[config.mk]
export PLATFORM = ihp-sg13g2
export DESIGN_NAME = instr_fetch_buffer_flat
export DESIGN_NICKNAME = d
export VERILOG_FILES = /design/src/rtl/fetch_pkg.sv /design/src/rtl/instr_fetch_buffer_if.sv /design/src/rtl/fetch_fifo.sv /design/src/rtl/instr_fetch_buffer.sv /design/src/flat_wrapper.sv
export SDC_FILE = /design/constraint.sdc
export NUM_CORES = 1
export LEC_CHECK = 0
export BUFFER_PORTS_ARGS = -buffer_cell sg13g2_buf_1
export CORE_UTILIZATION = 37
export DETAILED_ROUTE_END_ITERATION = 16
export HOLD_SLACK_MARGIN = 0.06
export PLACE_DENSITY = 0.61
export SLEW_MARGIN = 20
export SYNTH_ARGS = -nofsm -noshare
export SYNTH_HDL_FRONTEND = slang
export SYNTH_HIERARCHICAL = 1
export SYNTH_SLANG_ARGS = --single-unit
export TNS_END_PERCENT = 5
[constraint.sdc]
create_clock -name clk -period 2.1 [get_ports clk]
set_clock_uncertainty 0.1 [all_clocks]
set_input_delay 0.105 -clock clk [delete_from_list [all_inputs] [get_ports clk]]
set_output_delay 0.105 -clock clk [all_outputs]
set_load 0.01 [all_outputs]
[src/rtl/fetch_pkg.sv]
// Shared types for the instruction fetch buffer: default widths, the
// fetch state machine encoding and the FIFO entry layout.
package fetch_pkg;

  localparam int ADDR_W_DEFAULT  = 10;
  localparam int INSTR_W_DEFAULT = 32;

  // SKIP swallows the one stale sequential fetch that follows a Refetch.
  typedef enum logic [0:0] {
    RUN  = 1'b0,
    SKIP = 1'b1
  } fetch_state_e;

  typedef struct packed {
    logic [ADDR_W_DEFAULT-1:0]  pc;
    logic [INSTR_W_DEFAULT-1:0] instr;
  } fetch_entry_t;

endpackage

[src/rtl/instr_fetch_buffer_if.sv]
// Bus bundle between the PC / instruction memory / decode and the fetch buffer.
// slave is the fetch buffer's view, master is the surrounding pipeline's view.
interface instr_fetch_buffer_if #(
  parameter int DEPTH   = 4,
  parameter int ADDR_W  = 10,
  parameter int INSTR_W = 32
);
  import fetch_pkg::*;

  logic [ADDR_W-1:0]      Address;
  logic                   Flush;
  logic [ADDR_W-1:0]      Imem_Addr;
  logic                   Imem_En;
  logic [INSTR_W-1:0]     Imem_Data;
  // Decode handshake: a word transfers on a cycle where Instr_Valid and
  // Instr_Ready are both high; Instr/Instr_PC hold while valid and not ready.
  logic [INSTR_W-1:0]     Instr;
  logic [ADDR_W-1:0]      Instr_PC;
  logic                   Instr_Valid;
  logic                   Instr_Ready;
  logic                   Refetch;
  logic [ADDR_W-1:0]      Refetch_Addr;
  fetch_state_e           state_dbg;
  logic [$clog2(DEPTH):0] count_dbg;

  modport slave (
    input  Address, Flush, Imem_Data, Instr_Ready,
    output Imem_Addr, Imem_En, Instr, Instr_PC, Instr_Valid,
           Refetch, Refetch_Addr, state_dbg, count_dbg
  );

  modport master (
    output Address, Flush, Imem_Data, Instr_Ready,
    input  Imem_Addr, Imem_En, Instr, Instr_PC, Instr_Valid,
           Refetch, Refetch_Addr, state_dbg, count_dbg
  );

endinterface

[src/rtl/fetch_fifo.sv]
// Synchronous FIFO holding tagged fetch words; clear dominates push and pop.
module fetch_fifo #(
  parameter int  DEPTH   = 4,
  parameter type entry_t = fetch_pkg::fetch_entry_t
) (
  input  logic                   clk,
  input  logic                   rst_n,
  input  logic                   clear,
  input  logic                   push,
  input  logic                   pop,
  input  entry_t                 wdata,
  output entry_t                 rdata,
  output logic [$clog2(DEPTH):0] count,
  output logic                   full,
  output logic                   empty
);
  localparam int PW = $clog2(DEPTH);

  entry_t          mem [DEPTH];
  logic [PW-1:0]   wr_ptr;
  logic [PW-1:0]   rd_ptr;
  logic            do_push;
  logic            do_pop;

  assign empty   = (count == '0);
  assign full    = (count == DEPTH[PW:0]);
  assign do_pop  = pop && !empty;
  assign do_push = push && (!full || do_pop);
  assign rdata   = mem[rd_ptr];

  always_ff @(posedge clk or negedge rst_n) begin
    if (!rst_n) begin
      wr_ptr <= '0;
      rd_ptr <= '0;
      count  <= '0;
      for (int i = 0; i < DEPTH; i++) mem[i] <= '0;
    end else if (clear) begin
      wr_ptr <= '0;
      rd_ptr <= '0;
      count  <= '0;
    end else begin
      if (do_push) begin
        mem[wr_ptr] <= wdata;
        wr_ptr      <= wr_ptr + 1'b1;
      end
      if (do_pop) rd_ptr <= rd_ptr + 1'b1;
      case ({do_push, do_pop})
        2'b10:   count <= count + 1'b1;
        2'b01:   count <= count - 1'b1;
        default: count <= count;
      endcase
    end
  end

endmodule

[src/rtl/instr_fetch_buffer.sv]
// Fetch stage: S1 register, overflow re-steer FSM and decode queue.
// Optional feature macro: FETCH_BYPASS_EN (empty-FIFO bypass to decode).
module instr_fetch_buffer
  import fetch_pkg::*;
#(
  parameter int DEPTH   = 4,
  parameter int ADDR_W  = ADDR_W_DEFAULT,
  parameter int INSTR_W = INSTR_W_DEFAULT
) (
  input logic                clk,
  input logic                Reset_n,
  instr_fetch_buffer_if.slave bus
);
  typedef struct packed {
    logic [ADDR_W-1:0]  pc;
    logic [INSTR_W-1:0] instr;
  } entry_t;

  logic                   s1_valid;
  logic [ADDR_W-1:0]      s1_pc;
  fetch_state_e           state;
  logic                   s1_ok;
  logic                   pop;
  logic                   fifo_push;
  logic                   fifo_pop;
  logic                   fifo_full;
  logic                   fifo_empty;
  logic [$clog2(DEPTH):0] fifo_count;
  logic                   overflow;
  entry_t                 wr_entry;
  entry_t                 rd_entry;

  assign bus.Imem_Addr = bus.Address;
  assign bus.Imem_En   = Reset_n;

  // The word in S1 is only usable when it was not fetched past a redirect.
  assign s1_ok    = s1_valid && (state == RUN) && !bus.Flush;
  assign wr_entry = '{pc: s1_pc, instr: bus.Imem_Data};

`ifdef FETCH_BYPASS_EN
  logic bypass;
  assign bypass          = fifo_empty && s1_ok;
  assign bus.Instr_Valid = !fifo_empty || bypass;
  assign bus.Instr       = bypass ? bus.Imem_Data : rd_entry.instr;
  assign bus.Instr_PC    = bypass ? s1_pc : rd_entry.pc;
  assign pop             = bus.Instr_Valid && bus.Instr_Ready;
  assign fifo_pop        = pop && !fifo_empty;
  assign fifo_push       = s1_ok && (!fifo_full || pop) && !(bypass && bus.Instr_Ready);
`else
  assign bus.Instr_Valid = !fifo_empty;
  assign bus.Instr       = rd_entry.instr;
  assign bus.Instr_PC    = rd_entry.pc;
  assign pop             = bus.Instr_Valid && bus.Instr_Ready;
  assign fifo_pop        = pop;
  assign fifo_push       = s1_ok && (!fifo_full || pop);
`endif

  assign overflow         = s1_ok && fifo_full && !pop;
  assign bus.Refetch      = overflow;
  assign bus.Refetch_Addr = overflow ? s1_pc : '0;
  assign bus.state_dbg    = state;
  assign bus.count_dbg    = fifo_count;

  always_ff @(posedge clk or negedge Reset_n) begin
    if (!Reset_n) begin
      s1_valid <= 1'b0;
      s1_pc    <= '0;
    end else begin
      s1_valid <= !bus.Flush;
      s1_pc    <= bus.Address;
    end
  end

  always_ff @(posedge clk or negedge Reset_n) begin
    if (!Reset_n) begin
      state <= RUN;
    end else if (bus.Flush) begin
      state <= RUN;
    end else begin
      case (state)
        RUN:     state <= overflow ? SKIP : RUN;
        SKIP:    state <= RUN;
        default: state <= RUN;
      endcase
    end
  end

  fetch_fifo #(
    .DEPTH   (DEPTH),
    .entry_t (entry_t)
  ) u_fifo (
    .clk   (clk),
    .rst_n (Reset_n),
    .clear (bus.Flush),
    .push  (fifo_push),
    .pop   (fifo_pop),
    .wdata (wr_entry),
    .rdata (rd_entry),
    .count (fifo_count),
    .full  (fifo_full),
    .empty (fifo_empty)
  );

endmodule

[src/flat_wrapper.sv]
// flat-port wrapper written by rule: the top's interface ports become plain ports
module instr_fetch_buffer_flat import fetch_pkg::*;
#(
  parameter int DEPTH   = 4,
  parameter int ADDR_W  = ADDR_W_DEFAULT,
  parameter int INSTR_W = INSTR_W_DEFAULT
)
  (clk, Reset_n, bus_Address, bus_Flush, bus_Imem_Data, bus_Instr_Ready, bus_Imem_Addr, bus_Imem_En, bus_Instr, bus_Instr_PC, bus_Instr_Valid, bus_Refetch, bus_Refetch_Addr, bus_state_dbg, bus_count_dbg);
  instr_fetch_buffer_if #(.DEPTH(DEPTH), .ADDR_W(ADDR_W), .INSTR_W(INSTR_W)) bus_i ();
  input logic clk;
  input logic Reset_n;
  input wire logic [$bits(bus_i.Address)-1:0] bus_Address;
  input wire logic [$bits(bus_i.Flush)-1:0] bus_Flush;
  input wire logic [$bits(bus_i.Imem_Data)-1:0] bus_Imem_Data;
  input wire logic [$bits(bus_i.Instr_Ready)-1:0] bus_Instr_Ready;
  output wire logic [$bits(bus_i.Imem_Addr)-1:0] bus_Imem_Addr;
  output wire logic [$bits(bus_i.Imem_En)-1:0] bus_Imem_En;
  output wire logic [$bits(bus_i.Instr)-1:0] bus_Instr;
  output wire logic [$bits(bus_i.Instr_PC)-1:0] bus_Instr_PC;
  output wire logic [$bits(bus_i.Instr_Valid)-1:0] bus_Instr_Valid;
  output wire logic [$bits(bus_i.Refetch)-1:0] bus_Refetch;
  output wire logic [$bits(bus_i.Refetch_Addr)-1:0] bus_Refetch_Addr;
  output wire logic [$bits(bus_i.state_dbg)-1:0] bus_state_dbg;
  output wire logic [$bits(bus_i.count_dbg)-1:0] bus_count_dbg;
  assign bus_i.Address = bus_Address;
  assign bus_i.Flush = bus_Flush;
  assign bus_i.Imem_Data = bus_Imem_Data;
  assign bus_i.Instr_Ready = bus_Instr_Ready;
  assign bus_Imem_Addr = bus_i.Imem_Addr;
  assign bus_Imem_En = bus_i.Imem_En;
  assign bus_Instr = bus_i.Instr;
  assign bus_Instr_PC = bus_i.Instr_PC;
  assign bus_Instr_Valid = bus_i.Instr_Valid;
  assign bus_Refetch = bus_i.Refetch;
  assign bus_Refetch_Addr = bus_i.Refetch_Addr;
  assign bus_state_dbg = bus_i.state_dbg;
  assign bus_count_dbg = bus_i.count_dbg;
  instr_fetch_buffer #(.DEPTH(DEPTH), .ADDR_W(ADDR_W), .INSTR_W(INSTR_W)) u_core (.clk(clk), .Reset_n(Reset_n), .bus(bus_i));
endmodule
# Word-level counts from Yosys, hierarchy flattened
# Index checks and enable logic that the tools add are counted.
[word_totals] ff_bits=187 inputBits=46 out_inout_bits=69 elab_cells=64
[classes] add_sub_neg=4 order_cmp=3 n_eq_ne=3 n_mux=16 bitwise_logic=4 reduce_logical=20
[op_table] cell="bitwise mux 168 bit" count=1
[op_table] cell="2-to-1 mux 42 bit" count=3
[op_table] cell="binary-select mux 42 bit (select 2 bit)" count=1
[op_table] cell="demux 42 bit (select 2 bit)" count=1
[op_table] cell="2-to-1 mux 10 bit" count=1
[op_table] cell="logical AND 1 bit" count=9
[op_table] cell="2-to-1 mux 2 bit" count=4
[op_table] cell=">= comparator 3 bit (second input constant)" count=2
[op_table] cell="inverter 2 -> 3 bit" count=2
[op_table] cell="case mux 3 bit (2 select lines)" count=1
[op_table] cell="adder 2 x 1 -> 2 bit (second input constant)" count=2
[op_table] cell="zero test 1 bit" count=4
[op_table] cell="nonzero test 2 bit" count=2
[op_table] cell="adder 3 x 1 -> 3 bit (second input constant)" count=1
[op_table] cell="== test 3 bit (second input constant)" count=1
[op_table] cell="zero test 3 bit" count=1
[op_table] cell="< comparator 3 x 1 -> 1 bit (second input constant)" count=1
[op_table] cell="2-to-1 mux 3 bit" count=1
[op_table] cell="nonzero test 3 bit" count=1
[op_table] cell="subtractor 3 x 1 -> 3 bit (second input constant)" count=1
[op_table] cell="== test 2 x 1 -> 1 bit (second input constant)" count=1
[op_table] cell="== test 2 bit (second input constant)" count=1
[op_table] cell="logical OR 1 bit" count=2
[op_table] cell="2-to-1 mux 1 bit" count=2
[op_table] cell="3 further kinds" count=4

# Longest topological paths before layout
# Gate-level depths: netlist of run 1.
[depth] word_depth=9 depth_mapped=11 depth_no_buf=7

# Modules after synthesis
# Netlist of run 1, hierarchy kept.
[by_module_without_submodules] mod="fetch_fifo" n_inst=1 cells_per_inst=470 area_per_inst_um2=14440.8 seq_area_each_um2=8573.0
[by_module_without_submodules] mod="instr_fetch_buffer" n_inst=1 cells_per_inst=42 area_per_inst_um2=854.6 seq_area_each_um2=587.9

# Least setup slack after synthesis of run 1
# OpenSTA, ideal clock, no wires.
[synth_timing] kind="register to register" startpoint="register u_core.u_fifo.count[2]" endpoint="register u_core/u_fifo/mem[100] (netlist bit)" setup_ps=118 t_arrival_ps=1367 t_required_ps=1882 setup_slack_ps=515 path_stages_with_launch=12 path_buffers=4 period_less_slack_ps=1585 path_cell_list="dfrbpq_1 -> buf_16 -> nor3_1 -> nand2b_2 -> a21oi_1 -> buf_8 -> inv_1 -> a21o_1 -> or4_1 -> buf_8 -> buf_16 -> mux2_1"
[synth_via] elab_chain_cells=7 elab_cells_between_ends=11 classes_between="1 x eq/ne; 10 x reduce/logical"
[synth_rtl] item="start: declaration" line="fetch_fifo.sv:13" rtl="output logic [$clog2(DEPTH):0] count,"
[synth_rtl] item="start signal: assignment" line="fetch_fifo.sv:48" rtl="2'b10: count <= count + 1'b1;"
[synth_rtl] item="start signal: assignment" line="fetch_fifo.sv:49" rtl="2'b01: count <= count - 1'b1;"
[synth_rtl] item="start signal: assignment" line="fetch_fifo.sv:50" rtl="default: count <= count;"
[synth_rtl] item="zero test 3 bit" line="fetch_fifo.sv:25" rtl="assign empty = (count == '0);"
[synth_rtl] item="named net u_core.fifo_empty" line="instr_fetch_buffer.sv:27" rtl="logic fifo_empty;"
[synth_rtl] item="zero test 1 bit" line="instr_fetch_buffer.sv:50" rtl="assign bus.Instr_Valid = !fifo_empty;"
[synth_rtl] item="logical AND 1 bit" line="instr_fetch_buffer.sv:53" rtl="assign pop = bus.Instr_Valid && bus.Instr_Ready;"
[synth_rtl] item="logical OR 1 bit" line="instr_fetch_buffer.sv:55" rtl="assign fifo_push = s1_ok && (!fifo_full || pop);"
[synth_rtl] item="logical AND 1 bit" line="instr_fetch_buffer.sv:55"
[synth_rtl] item="named net u_core.fifo_push" line="instr_fetch_buffer.sv:24" rtl="logic fifo_push;"
[synth_rtl] item="logical AND 1 bit" line="fetch_fifo.sv:28" rtl="assign do_push = push && (!full || do_pop);"
[synth_rtl] item="AND reduction 2 bit (no line)"
[synth_rtl] item="end signal: indexed assignment" line="fetch_fifo.sv:43" rtl="mem[wr_ptr] <= wdata;"
[synth_rtl] item="end: declaration" line="fetch_fifo.sv:19" rtl="entry_t mem [DEPTH];"
# The timed path passes the listed nets, and every way through them passes these cells.
# A chain may end at the register's enable or synchronous reset.

# Final worst setup path of run 1
[layout_timing] startpoint="register u_core.u_fifo.count[0]" endpoint="register u_core/u_fifo/mem[113] (netlist bit)"
# The elaborated chain is that of the path after synthesis.

==> implementation parameters, run 1 <==
Parameter                              Value

Clocking
  Clock tree from TritonCTS ... built
  Clock Sink Count ... 187
  Number of levels the H-tree was split into ... 5
  Cell at the root of the clock tree ... buf_8
  Number of buffers between clock root and the deepest sink ... 3
  Clock latency on the worst-skew pair ... 0.37 ns
  Clock-pin slew on the worst setup and hold paths ... 0.03 ns
  Inserted Clock Buffers ... 49

Detailed routing
  # DRC ... 0
  Number of vias per cell after detailed routing ... 6.52
  Detailed Route WL ... 27300 um
  Detail-routed net length per standard cell ... 35.9 um
  Via count of the routed design ... 4962
  DR pass1 iterations ... 4
  Final antenna-violating net count ... 0
  Initial DRC count ... 171

Final layout
  Antenna diode count ... 0
  Final std cell area, no fill ... 18400 sq um
  Filler cell count ... 2207
  Layout area overhead ... 20.1%
  Fin nets ... 804
  Number of cells in the finished layout apart from fillers ... 761
  Proportion of layout cells with a drive suffix above 1 ... 10.9%

Run status
  Violations in the final reports ... fanout limit
  Result of the run ... finished with violations

Placed design
  Detailed placer's ending HPWL ... 20200 um
  Buffers added on ports ... 114
  Number of placed cells counting well taps ... 657
  Placement-stage cell area ... 16000 sq um
  Final GP Congestion ... 0.544

Pwr
  Clock network fraction of total power ... 33.3%
  Cell-internal power ... 0.00844 W
  Portion of total power attributed to sequential cells ... 57.4%
  Switching portion of total power ... 16.4%
  Leakage ... 1550 nW
  Total power divided by cell area ... 549 nW/um^2
  Net Sw Power ... 0.00165 W
  Max IR drop VDD ... 5.25 mV
  Portion of total power attributed to combinational logic ... 9.3%

Worst setup path
  Source of the worst register-to-register timing path ... u_core/u_fifo/count[0]$_DFFE_PN0P_
  Critical Path Start Type ... flip-flop
  Required time worst endpoint ... 2.25 ns
  Worst Reg-to-Reg Cells ... 9
  Worst Setup SP ... u_core/u_fifo/count[0]$_DFFE_PN0P_
  Max FO, Critical Path ... 8
  Classification of the worst setup path ... reg -> reg
  Crit. End Element ... flip-flop
  Arrival time worst endpoint ... 2.03 ns

STA
  TNS Setup ... 0 ns
  Slew at the pin with the worst max-slew slack ... 0.455 ns
  Post-layout min period ... 1.88 ns
  Maximum clock frequency ... 531 MHz
  Final Hold Fails ... 0
  Count of pins over their slew limit ... 0
  Max-fanout violation count ... 1
  Setup repair after global routing missed its margin ... false
  Worst relative slew slack ... 81.8%
  Final setup violating endpoints ... 0
  Crit share post-route ... 89.6%

Synthesis
  Yosys warns ... 5
  Mean area per synthesized cell ... 29.9 sq um
  Area of the mapped netlist ... 15300 sq um
  Number of storage elements in the synthesis netlist ... 187
  Most instantiated flip-flop cell in the synthesis netlist ... dfrbpq_1
  Number of nets in the synthesized netlist ... 558
  Sequential share of the synthesized area ... 59.9%
  Yosys cell types ... 30
  Synth Instances ... 512

Floorplan
  Die area ... 56800 sq um
  Number of cell rows ... 53
  Starting utilization of the core area ... 37.6%
  N_taps ... 0
  Die Span Y ... 238 um
  Number of top-level pins ... 115
  Total core area ... 40700 sq um
  Floorplan die width ... 238 um

Global routing
  Maximum number of pins on one net before global-route repair ... 17
  First-pass GRT wire length ... 42900 um
  Global-route total usage across every layer ... 6.51%
  Antenna violations before repair ... 0
  Gr ovfl total ... 0
  Via count of the first global-routing pass ... 5866

Run
  Number of max-cap violations ... 0

Min path
  Start point of the worst hold path ... bus_Address[9]
  Hold WC Path Type ... in -> reg
  Cells on Worst Hold Path ... 2
## critical path, cell delays in order, from the launching register on
cell and delay [ns]:
dfrbpq_1 0.27, nor3_2 0.11, nand2b_2 0.13, a21oi_1 0.16, inv_1 0.10, a21o_1 0.15, or4_1 0.27, buf_8 0.13
buf_2 0.17, mux2_1 0.17
## routing by layer
layer	up-vias	GRT usage [%]	wire length, um
Metal5	-	0	0
Metal4	0	0	115
Metal3	27	11.3	12900
Metal2	2374	15.2	14300
Metal1	2561	-	-
## metrics by stage
| stage | utilization, % | total power [W] | hold slack [ns] | setup WS [ns] |
|---|---|---|---|---|
| floorplan | - | 0.00636 | 0.0372 | 0.515 |
| global placement | 39.4 | 0.00669 | 0.0964 | 0.124 |
| detailed placement | 39.4 | 0.00673 | 0.0992 | 0.00849 |
| CTS | 45.1 | 0.0102 | 0.0664 | 0.0717 |
| global route | 45.1 | 0.0104 | 0.0657 | 0.0687 |
| finish | 45.1 | 0.0101 | 0.0942 | 0.218 |
## flip-flops by register name, summed over array words and instances, names as in the netlist
name / cells
u_core/bus.state_dbg: 1
u_core/s1_pc: 10
u_core/s1_valid: 1
u_core/u_fifo/count: 3
u_core/u_fifo/mem: 168
u_core/u_fifo/rd_ptr: 2
u_core/u_fifo/wr_ptr: 2
## synth_stat cells, types with 2 or more instances
cell        n  area, sq um
buf_4       5         72.6
nor4_1      2         21.8
a221oi_1    2         29.0
nand4_1     2         21.8
and4_1      2         29.0
mux2_1    169         3070
nor3_1      2         18.1
inv_1       7         38.1
and2_1     13          118
a21oi_1     5         45.4
buf_2       6         54.4
buf_8      16          377
nor2_2      2         21.8
xnor2_1     3         43.5
mux4_1     42         1600
nand2_1     5         36.3
buf_16      5          227
nor2_1      8         58.1
nor2b_1     3         27.2
or2_1       2         18.1
dfrbpq_1  187         9160
buf_1      16          116
## area by class of cell
| class | instances | area, sq um | share of cell area [%] |
|---|---|---|---|
| Clock buffer | 49 | 1500 | 8.19 |
| Multi-Input combinational cell | 270 | 5260 | 28.6 |
| Sequential cell | 187 | 9160 | 49.9 |
| Clock inverter | 5 | 27.2 | 0.148 |
| Inverter | 7 | 38.1 | 0.207 |
| Timing Repair Buffer | 243 | 2380 | 12.9 |
## worst paths after layout
check | endpoint | slack (ns)
hold / removal | u_core/s1_pc[9]$_DFF_PN0_ | 0.09
min in group asynchronous | u_core/u_fifo/mem[110]$_DFFE_PN0P_ | 0.40
setup reg to reg | u_core/u_fifo/mem[113]$_DFFE_PN0P_ | 0.22
hold reg to reg | u_core/u_fifo/mem[155]$_DFFE_PN0P_ | 0.21
setup / recovery | u_core/u_fifo/mem[113]$_DFFE_PN0P_ | 0.22
max in group asynchronous | u_core/u_fifo/mem[48]$_DFFE_PN0P_ | 0.90
## power by group through the flow
stage               clock (W)  sequential (W)  combinational [W]
floorplan                   0         0.00575           0.000612
global placement            0         0.00580           0.000890
detailed placement          0         0.00583           0.000904
CTS                   0.00340         0.00579           0.000968
global route          0.00356         0.00583            0.00104
finish                0.00336         0.00579           0.000943
## timing repair
| item | in CTS | in global routing |
|---|---|---|
| gates resized for setup | 0 | 1 |
| endpoints found under the hold margin | 162 | 0 |
| pin swaps | 1 | 1 |
| setup endpoints to repair | 1 | 33 |
| setup buffers | 2 | 3 |
| hold buffers | 45 | 0 |
## placed cells by master (no fill, tap or decap)
cell type / n
a21o_1: 1
a21oi_1: 5
a221oi_1: 2
and2_1: 13
and3_1: 1
and4_1: 2
buf_1: 169
buf_16: 16
buf_2: 16
buf_4: 4
buf_8: 42
dfrbpq_1: 187
dlygate4sd3_1: 45
inv_1: 12
mux2_1: 169
mux4_1: 42
nand2_1: 5
nand2b_1: 1
nand2b_2: 1
nand3_1: 1
nand4_1: 2
nor2_1: 8
nor2_2: 2
nor2b_1: 3
nor2b_2: 1
nor3_1: 1
nor3_2: 1
nor4_1: 2
o21ai_1: 1
or2_1: 2
or4_1: 1
xnor2_1: 3
## cell families (layout without fill, tap and decap cells)
| group | after synthesis | in the layout | synth area share [%] |
|---|---|---|---|
| compound gates | 9 | 9 | 0.629 |
| xor+xnor | 3 | 3 | 0.285 |
| buf+inv | 55 | 304 | 5.79 |
| flops | 187 | 187 | 59.9 |
| mux | 211 | 211 | 30.5 |
| simple gates | 47 | 47 | 2.89 |
Power figures use the tool's default switching activity.
==> run 2: changes to the inputs <==
BUFFER_PORTS_ARGS = not set   (was -buffer_cell sg13g2_buf_1)
DONT_BUFFER_PORTS = 1   (was not set)
PLACE_DENSITY = 0.58   (was 0.61)
==> run 2 against run 1 <==
Net effect: the flow finishes with violations (hold timing, fanout limit); flip-flop and latch count unchanged; die area unchanged; via count down 10%; global-route usage down 0.51 points; total power down 1.5%; highest routed layer unchanged.
==> implementation parameters, run 2 (synthesis results as in run 1) <==
Parameter                              Value

Run status
  Result of the run ... finished with violations
  Violations in the final reports ... hold timing, fanout limit

STA
  Slew at the pin with the worst max-slew slack ... 0.422 ns (-0.0330 ns)
  Post-layout min period ... 1.91 ns (+0.0232 ns)
  Final setup violating endpoints ... 0 (unchanged)
  Worst relative slew slack ... 83.2% (+1.3 points)
  TNS Setup ... 0 ns (unchanged)
  Max-fanout violation count ... 1 (unchanged)
  Setup repair after global routing missed its margin ... false
  Count of pins over their slew limit ... 0 (unchanged)
  Crit share post-route ... 90.7% (+1.1 points)
  Worst hold margin ... -0.250 ns (-0.344 ns)
  Maximum clock frequency ... 525 MHz (-1.2%)
  Final Hold Fails ... 134 (+134)

Pwr
  Total power divided by cell area ... 574 nW/um^2 (+4.5%)
  Leakage ... 1610 nW (+3.6%)
  Max IR drop VDD ... 3.79 mV (-28%)

Detailed routing
  DR pass1 iterations ... 4 (unchanged)
  # DRC ... 0 (unchanged)
  Number of vias per cell after detailed routing ... 7.14 (+9.5%)
  Via count of the routed design ... 4454 (-10%)
  Initial DRC count ... 212 (+24%)
  Detailed Route WL ... 25600 um (-6.2%)
  Final antenna-violating net count ... 0 (unchanged)
  Detail-routed net length per standard cell ... 41.1 um (+14%)

Global routing
  GR Metal3 Demand/Resource ... 10.6% (-0.68 points)
  Global-route total usage across every layer ... 6.00% (-0.51 points)
  Metal2 Track Usage GR ... 13.7% (-1.5 points)
  Antenna violations before repair ... 0 (unchanged)
  Grt Metal4 use ... 0.00766% (+0.0077 points)
  Via count of the first global-routing pass ... 5160 (-12%)
  Maximum number of pins on one net before global-route repair ... 189 (+172)
  Most Used Layer, Global Route ... Metal2
  First-pass GRT wire length ... 39400 um (-8.3%)
  Gr ovfl total ... 0 (unchanged)

Final layout
  Most frequent cells in the layout ... dfrbpq_1 (187), mux2_1 (169), dlygate4sd3_1 (56), mux4_1 (42), buf_8 (33)
  Largest Register ... u_core/u_fifo/mem
  Layout area overhead ... 13.1%
  Antenna diode count ... 0 (unchanged)
  Fin nets ... 667 (-17%)
  Max FFs per register ... 168 (unchanged)
  Filler cell count ... 2252 (+2.0%)
  Most common cell after layout, fill and taps aside ... dfrbpq_1
  Proportion of layout cells with a drive suffix above 1 ... 11.5% (+0.63 points)
  Registers with the highest flip-flop counts ... u_core/u_fifo/mem: 168 flops, u_core/s1_pc: 10 flops, u_core/u_fifo/count: 3 flops

Placed design
  Buffers added on ports ... 0 (-100%)
  Detailed placer's ending HPWL ... 17300 um (-14%)
  Final GP Congestion ... 0.513 (-5.7%)

Clocking
  Clock-pin slew on the worst setup and hold paths ... 0.03 ns (about the same)
  Post-cts sizing count ... 0 (unchanged)
  Clock tree from TritonCTS ... built
  Number of levels the H-tree was split into ... 5 (unchanged)
  Number of buffers between clock root and the deepest sink ... 3 (unchanged)
  Cell at the root of the clock tree ... buf_8
  Inserted Clock Buffers ... 49 (unchanged)
  Hold-fix buffer count after cts ... 56 (+24%)
  Clock Sink Count ... 187 (unchanged)
  Clock latency on the worst-skew pair ... 0.37 ns (about the same)

Floorplan
  Total core area ... 40700 sq um (unchanged)
  Number of top-level pins ... 115 (unchanged)
  Starting utilization of the core area ... 37.6% (unchanged)
  N_taps ... 0 (unchanged)
  Die area ... 56800 sq um (unchanged)
  Floorplan die width ... 238 um (unchanged)
  Number of cell rows ... 53 (unchanged)
  Die Span Y ... 238 um (unchanged)

Worst setup path
  Crit. End Element ... flip-flop
  Required time worst endpoint ... 2.25 ns (about the same)
  Classification of the worst setup path ... reg -> reg
  Critical path's largest stage delay ... 0.28 ns (about the same)
  Worst path bufs/invs ... 3 (unchanged)
  Arrival time worst endpoint ... 2.05 ns (+0.02 ns)
  Cell family with most CP delay ... simple AND/OR/NAND/NOR gates
  Library cell contributing the largest single delay on the critical path ... buf_1
  Max FO, Critical Path ... 8 (unchanged)
  Critical Path Start Type ... flip-flop
  Critical-path cell list ... nor3_1 -> nand2b_2 -> inv_1 -> nor2b_2 -> a21o_1 -> or4_1 -> buf_2 -> buf_1 -> mux2_1

Min path
  Hold WC Path Type ... in -> async

Run
  Number of max-cap violations ... 0 (unchanged)
-- run 2: cell types whose count changed in the layout (fill, tap and decap cells not counted), sizes merged --
cell / delta
buf: -148
dlygate4sd3: +11
-- run 2: power by group --
part	internal, W	switching, W
logic	0.000509	0.000258
registers	0.00558	0.000206
clock network	0.00227	0.00111
-- run 2: layout make-up --
class                      count  area, sq um  area share [%]
clock buffer                  49         1500            8.70
multi-input combinational    270         5250            30.3
sequential                   187         9160            53.0
inverter                       7         38.1           0.220
timing repair buffer         106         1320            7.62
clock inverter                 5         27.2           0.157
-- run 2: worst register-to-register path, delay by kind of cell, from the launching register on --
kind / cells / stage delay, ns
AOI/OAI and AO/OA: 1 / 0.17
DFF: 1 / 0.26
muxes: 1 / 0.23
buffers and inverters: 3 / 0.50
and+or+nand+nor: 4 / 0.52
-- run 2: repair_timing --
item                                    4_1_cts  5_1_grt
endpoints found under the setup margin        0        0
setup buffers                                 0        0
endpoints found under the hold margin       342      136
-- run 2: per-layer routing --
| metal | wire, um | vias up |
|---|---|---|
| Metal5 | 0 | - |
| Metal4 | 102 | 0 |
| Metal3 | 12500 | 26 |
| Metal2 | 13000 | 2152 |
| Metal1 | - | 2276 |
-- run 2: path summary, 6_finish.rpt --
kind | slack (ns) | to | cells past startpoint | start
worst max-delay path | 0.19 | u_core/u_fifo/mem[103]$_DFFE_PN0P_ | 9 | u_core/u_fifo/count[0]$_DFFE_PN0P_
worst min-delay path | -0.25 | u_core/u_fifo/mem[159]$_DFFE_PN0P_ | 0 | Reset_n
worst max register to register | 0.19 | u_core/u_fifo/mem[103]$_DFFE_PN0P_ | 9 | u_core/u_fifo/count[0]$_DFFE_PN0P_
worst min register to register | 0.22 | u_core/u_fifo/mem[20]$_DFFE_PN0P_ | 1 | u_core/u_fifo/mem[20]$_DFFE_PN0P_
max in group asynchronous | 1.85 | u_core/u_fifo/rd_ptr[1]$_DFFE_PN0P_ | 0 | Reset_n
min in group clk | 0.11 | bus_Imem_Addr[1] | 0 | bus_Address[1]
-- run 2: metrics by stage --
stage	setup WS [ns]	utilization, %	instances	power [W]	cell area, sq um
after floorplan	0.515	-	512	0.00636	15300
after global placement	0.285	36.5	513	0.00650	14800
after detailed placement	0.213	36.5	513	0.00653	14800
after CTS	0.194	42.5	623	0.0100	17300
after global routing	0.0688	42.5	624	0.0102	17300
final	0.195	42.5	624	0.00993	17300
==> run 3: changes to the inputs <==
CTS_CLUSTER_DIAMETER = 100   (was not set)
PLACE_DENSITY = 0.6   (was 0.58)
SETUP_SLACK_MARGIN = 0.2   (was not set)
clock period = 1.6 ns   (was 2.1 ns; I/O delays follow)
==> run 3 against run 2 <==
Net effect: the flow still finishes with violations (hold timing, fanout limit); clock power increased by 31%; flip-flop and latch count did not move; clock-buffer cell count up 1; global-route usage rose by 0.087 points.
==> implementation parameters, run 3 (synthesis results as in run 1) <==
Parameter                              Value

Worst setup path
  Setup slack, reg-to-reg ... 0.17 ns (-0.02 ns)
  Critical Path Start Type ... flip-flop
  Worst Reg-to-Reg Cells ... 8 (-1)
  Arrival time worst endpoint ... 1.58 ns (-0.47 ns)
  Source of the worst register-to-register timing path ... u_core/u_fifo/count[0]$_DFFE_PN0P_
  Most frequent cell on the critical path ... buf_2
  Critical-path cell list ... nor3_2 -> nand2b_2 -> a21oi_2 -> buf_2 -> nand4_1 -> buf_4 -> buf_2 -> mux2_1
  Required time worst endpoint ... 1.75 ns (-0.50 ns)
  Classification of the worst setup path ... reg -> reg
  Library cell contributing the largest single delay on the critical path ... nand4_1
  Crit. End Element ... flip-flop
  Endpoint of the lowest-slack register-to-register path ... u_core/u_fifo/mem[44]$_DFFE_PN0P_
  Critical path's largest stage delay ... 0.22 ns (-0.06 ns)
  Max FO, Critical Path ... 5 (-3)

Run
  Number of max-cap violations ... 0 (unchanged)

Pwr
  Total power divided by cell area ... 721 nW/um^2 (+25%)
  Portion of total power attributed to combinational logic ... 8.6% (+0.9 points)
  Portion of total power attributed to sequential cells ... 57.7% (-0.6 points)
  Leakage ... 1580 nW (-2.0%)
  Switching portion of total power ... 16.1% (+0.27 points)
  Max IR drop VDD ... 8.41 mV (+120%)
  Cell-internal power ... 0.0110 W (+32%)
  Clock network fraction of total power ... 33.7% (-0.3 points)
  Net Sw Power ... 0.00212 W (+35%)

STA
  Final Hold Fails ... 13 (-90%)
  Final setup violating endpoints ... 0 (unchanged)
  Post-layout min period ... 1.43 ns (-0.478 ns)
  Final WS setup ... 0.173 ns (-0.0215 ns)
  Worst relative slew slack ... 91.1% (+7.9 points)
  Slew at the pin with the worst max-slew slack ... 0.224 ns (-0.199 ns)
  Crit share post-route ... 89.2% (-1.6 points)
  Max-fanout violation count ... 5 (+4)
  Setup repair after global routing missed its margin ... true
  Worst hold margin ... -0.332 ns (-0.0823 ns)
  Count of pins over their slew limit ... 0 (unchanged)
  TNS Setup ... 0 ns (unchanged)
  Maximum clock frequency ... 701 MHz (+34%)

Clocking
  Number of buffers between clock root and the deepest sink ... 3 (unchanged)
  Cell at the root of the clock tree ... buf_8
  Inserted Clock Buffers ... 49 (unchanged)
  Clock Sink Count ... 187 (unchanged)
  Clock-pin slew on the worst setup and hold paths ... 0.03 ns (about the same)
  Clock tree from TritonCTS ... built
  Clock latency on the worst-skew pair ... 0.37 ns (about the same)
  Number of levels the H-tree was split into ... 5 (unchanged)

Detailed routing
  Detailed Route WL ... 26500 um (+3.3%)
  Initial DRC count ... 183 (-14%)
  Number of vias per cell after detailed routing ... 6.90 (-3.4%)
  # DRC ... 0 (unchanged)
  Via count of the routed design ... 4510 (+1.3%)
  Final antenna-violating net count ... 0 (unchanged)
  Detail-routed net length per standard cell ... 40.5 um (-1.5%)
  DR pass1 iterations ... 6 (+2)

Min path
  Cells on Worst Hold Path ... 1
  Start point of the worst hold path ... bus_Flush
  Endpoint of the worst hold-timing path ... u_core/u_fifo/rd_ptr[1]$_DFFE_PN0P_
  Hold WC Path Type ... in -> reg

Global routing
  Global-route total usage across every layer ... 6.09% (+0.087 points)
  First-pass GRT wire length ... 39600 um (+0.53%)
  Maximum number of pins on one net before global-route repair ... 189 (unchanged)
  Gr ovfl total ... 0 (unchanged)
  Via count of the first global-routing pass ... 5238 (+1.5%)
  Antenna violations before repair ... 1 (+1)

Final layout
  Largest Register ... u_core/u_fifo/mem
  Proportion of layout cells with a drive suffix above 1 ... 18.5% (+7.0 points)
  Fin nets ... 696 (+4.3%)
  Registers with the highest flip-flop counts ... u_core/u_fifo/mem: 168 flops, u_core/s1_pc: 10 flops, u_core/u_fifo/count: 3 flops
  Max FFs per register ... 168 (unchanged)
  Layout area overhead ... 19.3%
  Most frequent cells in the layout ... dfrbpq_1 (182), mux2_1 (169), dlygate4sd3_1 (60), buf_8 (49), mux4_1 (42)
  Antenna diode count ... 0 (unchanged)
  Most common cell after layout, fill and taps aside ... dfrbpq_1

Floorplan
  Starting utilization of the core area ... 37.6% (unchanged)
  Die area ... 56800 sq um (unchanged)
  Floorplan die width ... 238 um (unchanged)
  Number of top-level pins ... 115 (unchanged)
  Total core area ... 40700 sq um (unchanged)
  N_taps ... 0 (unchanged)
  Number of cell rows ... 53 (unchanged)
  Die Span Y ... 238 um (unchanged)

Run status
  Violations in the final reports ... hold timing, fanout limit
  Result of the run ... finished with violations

Placed design
  Buffers added on ports ... 0 (unchanged)
  Final GP Congestion ... 0.532 (+3.7%)
  Detailed placer's ending HPWL ... 17300 um (-0.17%)
  Pre-CTS setup slack ... 0.0248 ns (-0.188 ns)
[run 3: cell types whose count changed in the layout (fill, tap and decap cells not counted), sizes merged]
cell         change
buf             +26
dlygate4sd3      +4
[run 3: cell type report]
cell class / instances / area [sq um]
inverter: 7 / 43.5
timing repair buffer: 135 / 2230
fill: 2177 / 22400
sequential: 187 / 9170
clock buffer: 50 / 1510
clock inverter: 5 / 27.2
multi-input combinational: 270 / 5270
[run 3: repair_timing]
item | CTS | global route
setup endpoints to repair | 174 | 193
pin swaps | 3 | 2
hold endpoints to repair | 342 | 70
gates resized for setup | 32 | 10
cloned | 0 | 0
setup buffers | 5 | 6
hold buffers | 57 | 10
[run 3: per-layer routing]
| layer | part of all wire [%] | routed length [um] | global-route usage [%] | vias to the layer above |
|---|---|---|---|---|
| Metal5 | 0.053 | 14 | 0 | - |
| Metal4 | 0.19 | 50 | 0.00766 | 2 |
| Metal3 | 47 | 12400 | 10.5 | 16 |
| Metal2 | 53 | 14000 | 14.1 | 2147 |
| Metal1 | - | - | - | 2345 |
[run 3: per-stage QoR]
step / instance area (sq um) / utilization, % / power, W / std cells / hold WS, ns
floorplan: 15300 / - / 0.00835 / 512 / 0.0122
global placement: 15100 / 37.2 / 0.00854 / 521 / 0.0124
detailed placement: 15100 / 37.2 / 0.00858 / 521 / 0.0124
CTS: 17800 / 43.7 / 0.0131 / 638 / -0.347
global route: 18300 / 44.9 / 0.0136 / 654 / -0.362
finish: 18300 / 44.9 / 0.0132 / 654 / -0.332
[run 3: power by group through the flow]
stage	registers [W]	clock network [W]	logic, W
floorplan	0.00755	0	0.000807
global placement	0.00762	0	0.000918
detailed placement	0.00765	0	0.000929
CTS	0.00760	0.00450	0.00105
global route	0.00765	0.00470	0.00123
finish	0.00759	0.00443	0.00113
[run 3: worst max-delay path: cells and delay by family (launching register included)]
family | cells | cell delay (ns)
AO/OA/AOI/OAI | 1 | 0.10
buffers and inverters | 3 | 0.40
flip-flops | 1 | 0.20
multiplexers | 1 | 0.14
AND/OR/NAND/NOR | 3 | 0.39
[run 3: how the worst max path moves through the flow]
stage	slack, ns	startpoint	cells after the start	endpoint
final	0.17	u_core/u_fifo/count[0]$_DFFE_PN0P_	8	u_core/u_fifo/mem[44]$_DFFE_PN0P_
after global routing	0.06	u_core/u_fifo/count[0]$_DFFE_PN0P_	9	u_core/u_fifo/mem[108]$_DFFE_PN0P_
after detailed placement	0.02	u_core/u_fifo/count[0]$_DFFE_PN0P_	9	u_core/u_fifo/mem[111]$_DFFE_PN0P_
after floorplan	0.13	u_core/u_fifo/count[0]$_DFFE_PN0P_	11	u_core/u_fifo/mem[124]$_DFFE_PN0P_
after global placement	0.08	u_core/u_fifo/count[0]$_DFFE_PN0P_	9	u_core/u_fifo/mem[111]$_DFFE_PN0P_
after CTS	0.17	u_core/u_fifo/count[2]$_DFFE_PN0P_	9	u_core/u_fifo/mem[105]$_DFFE_PN0P_
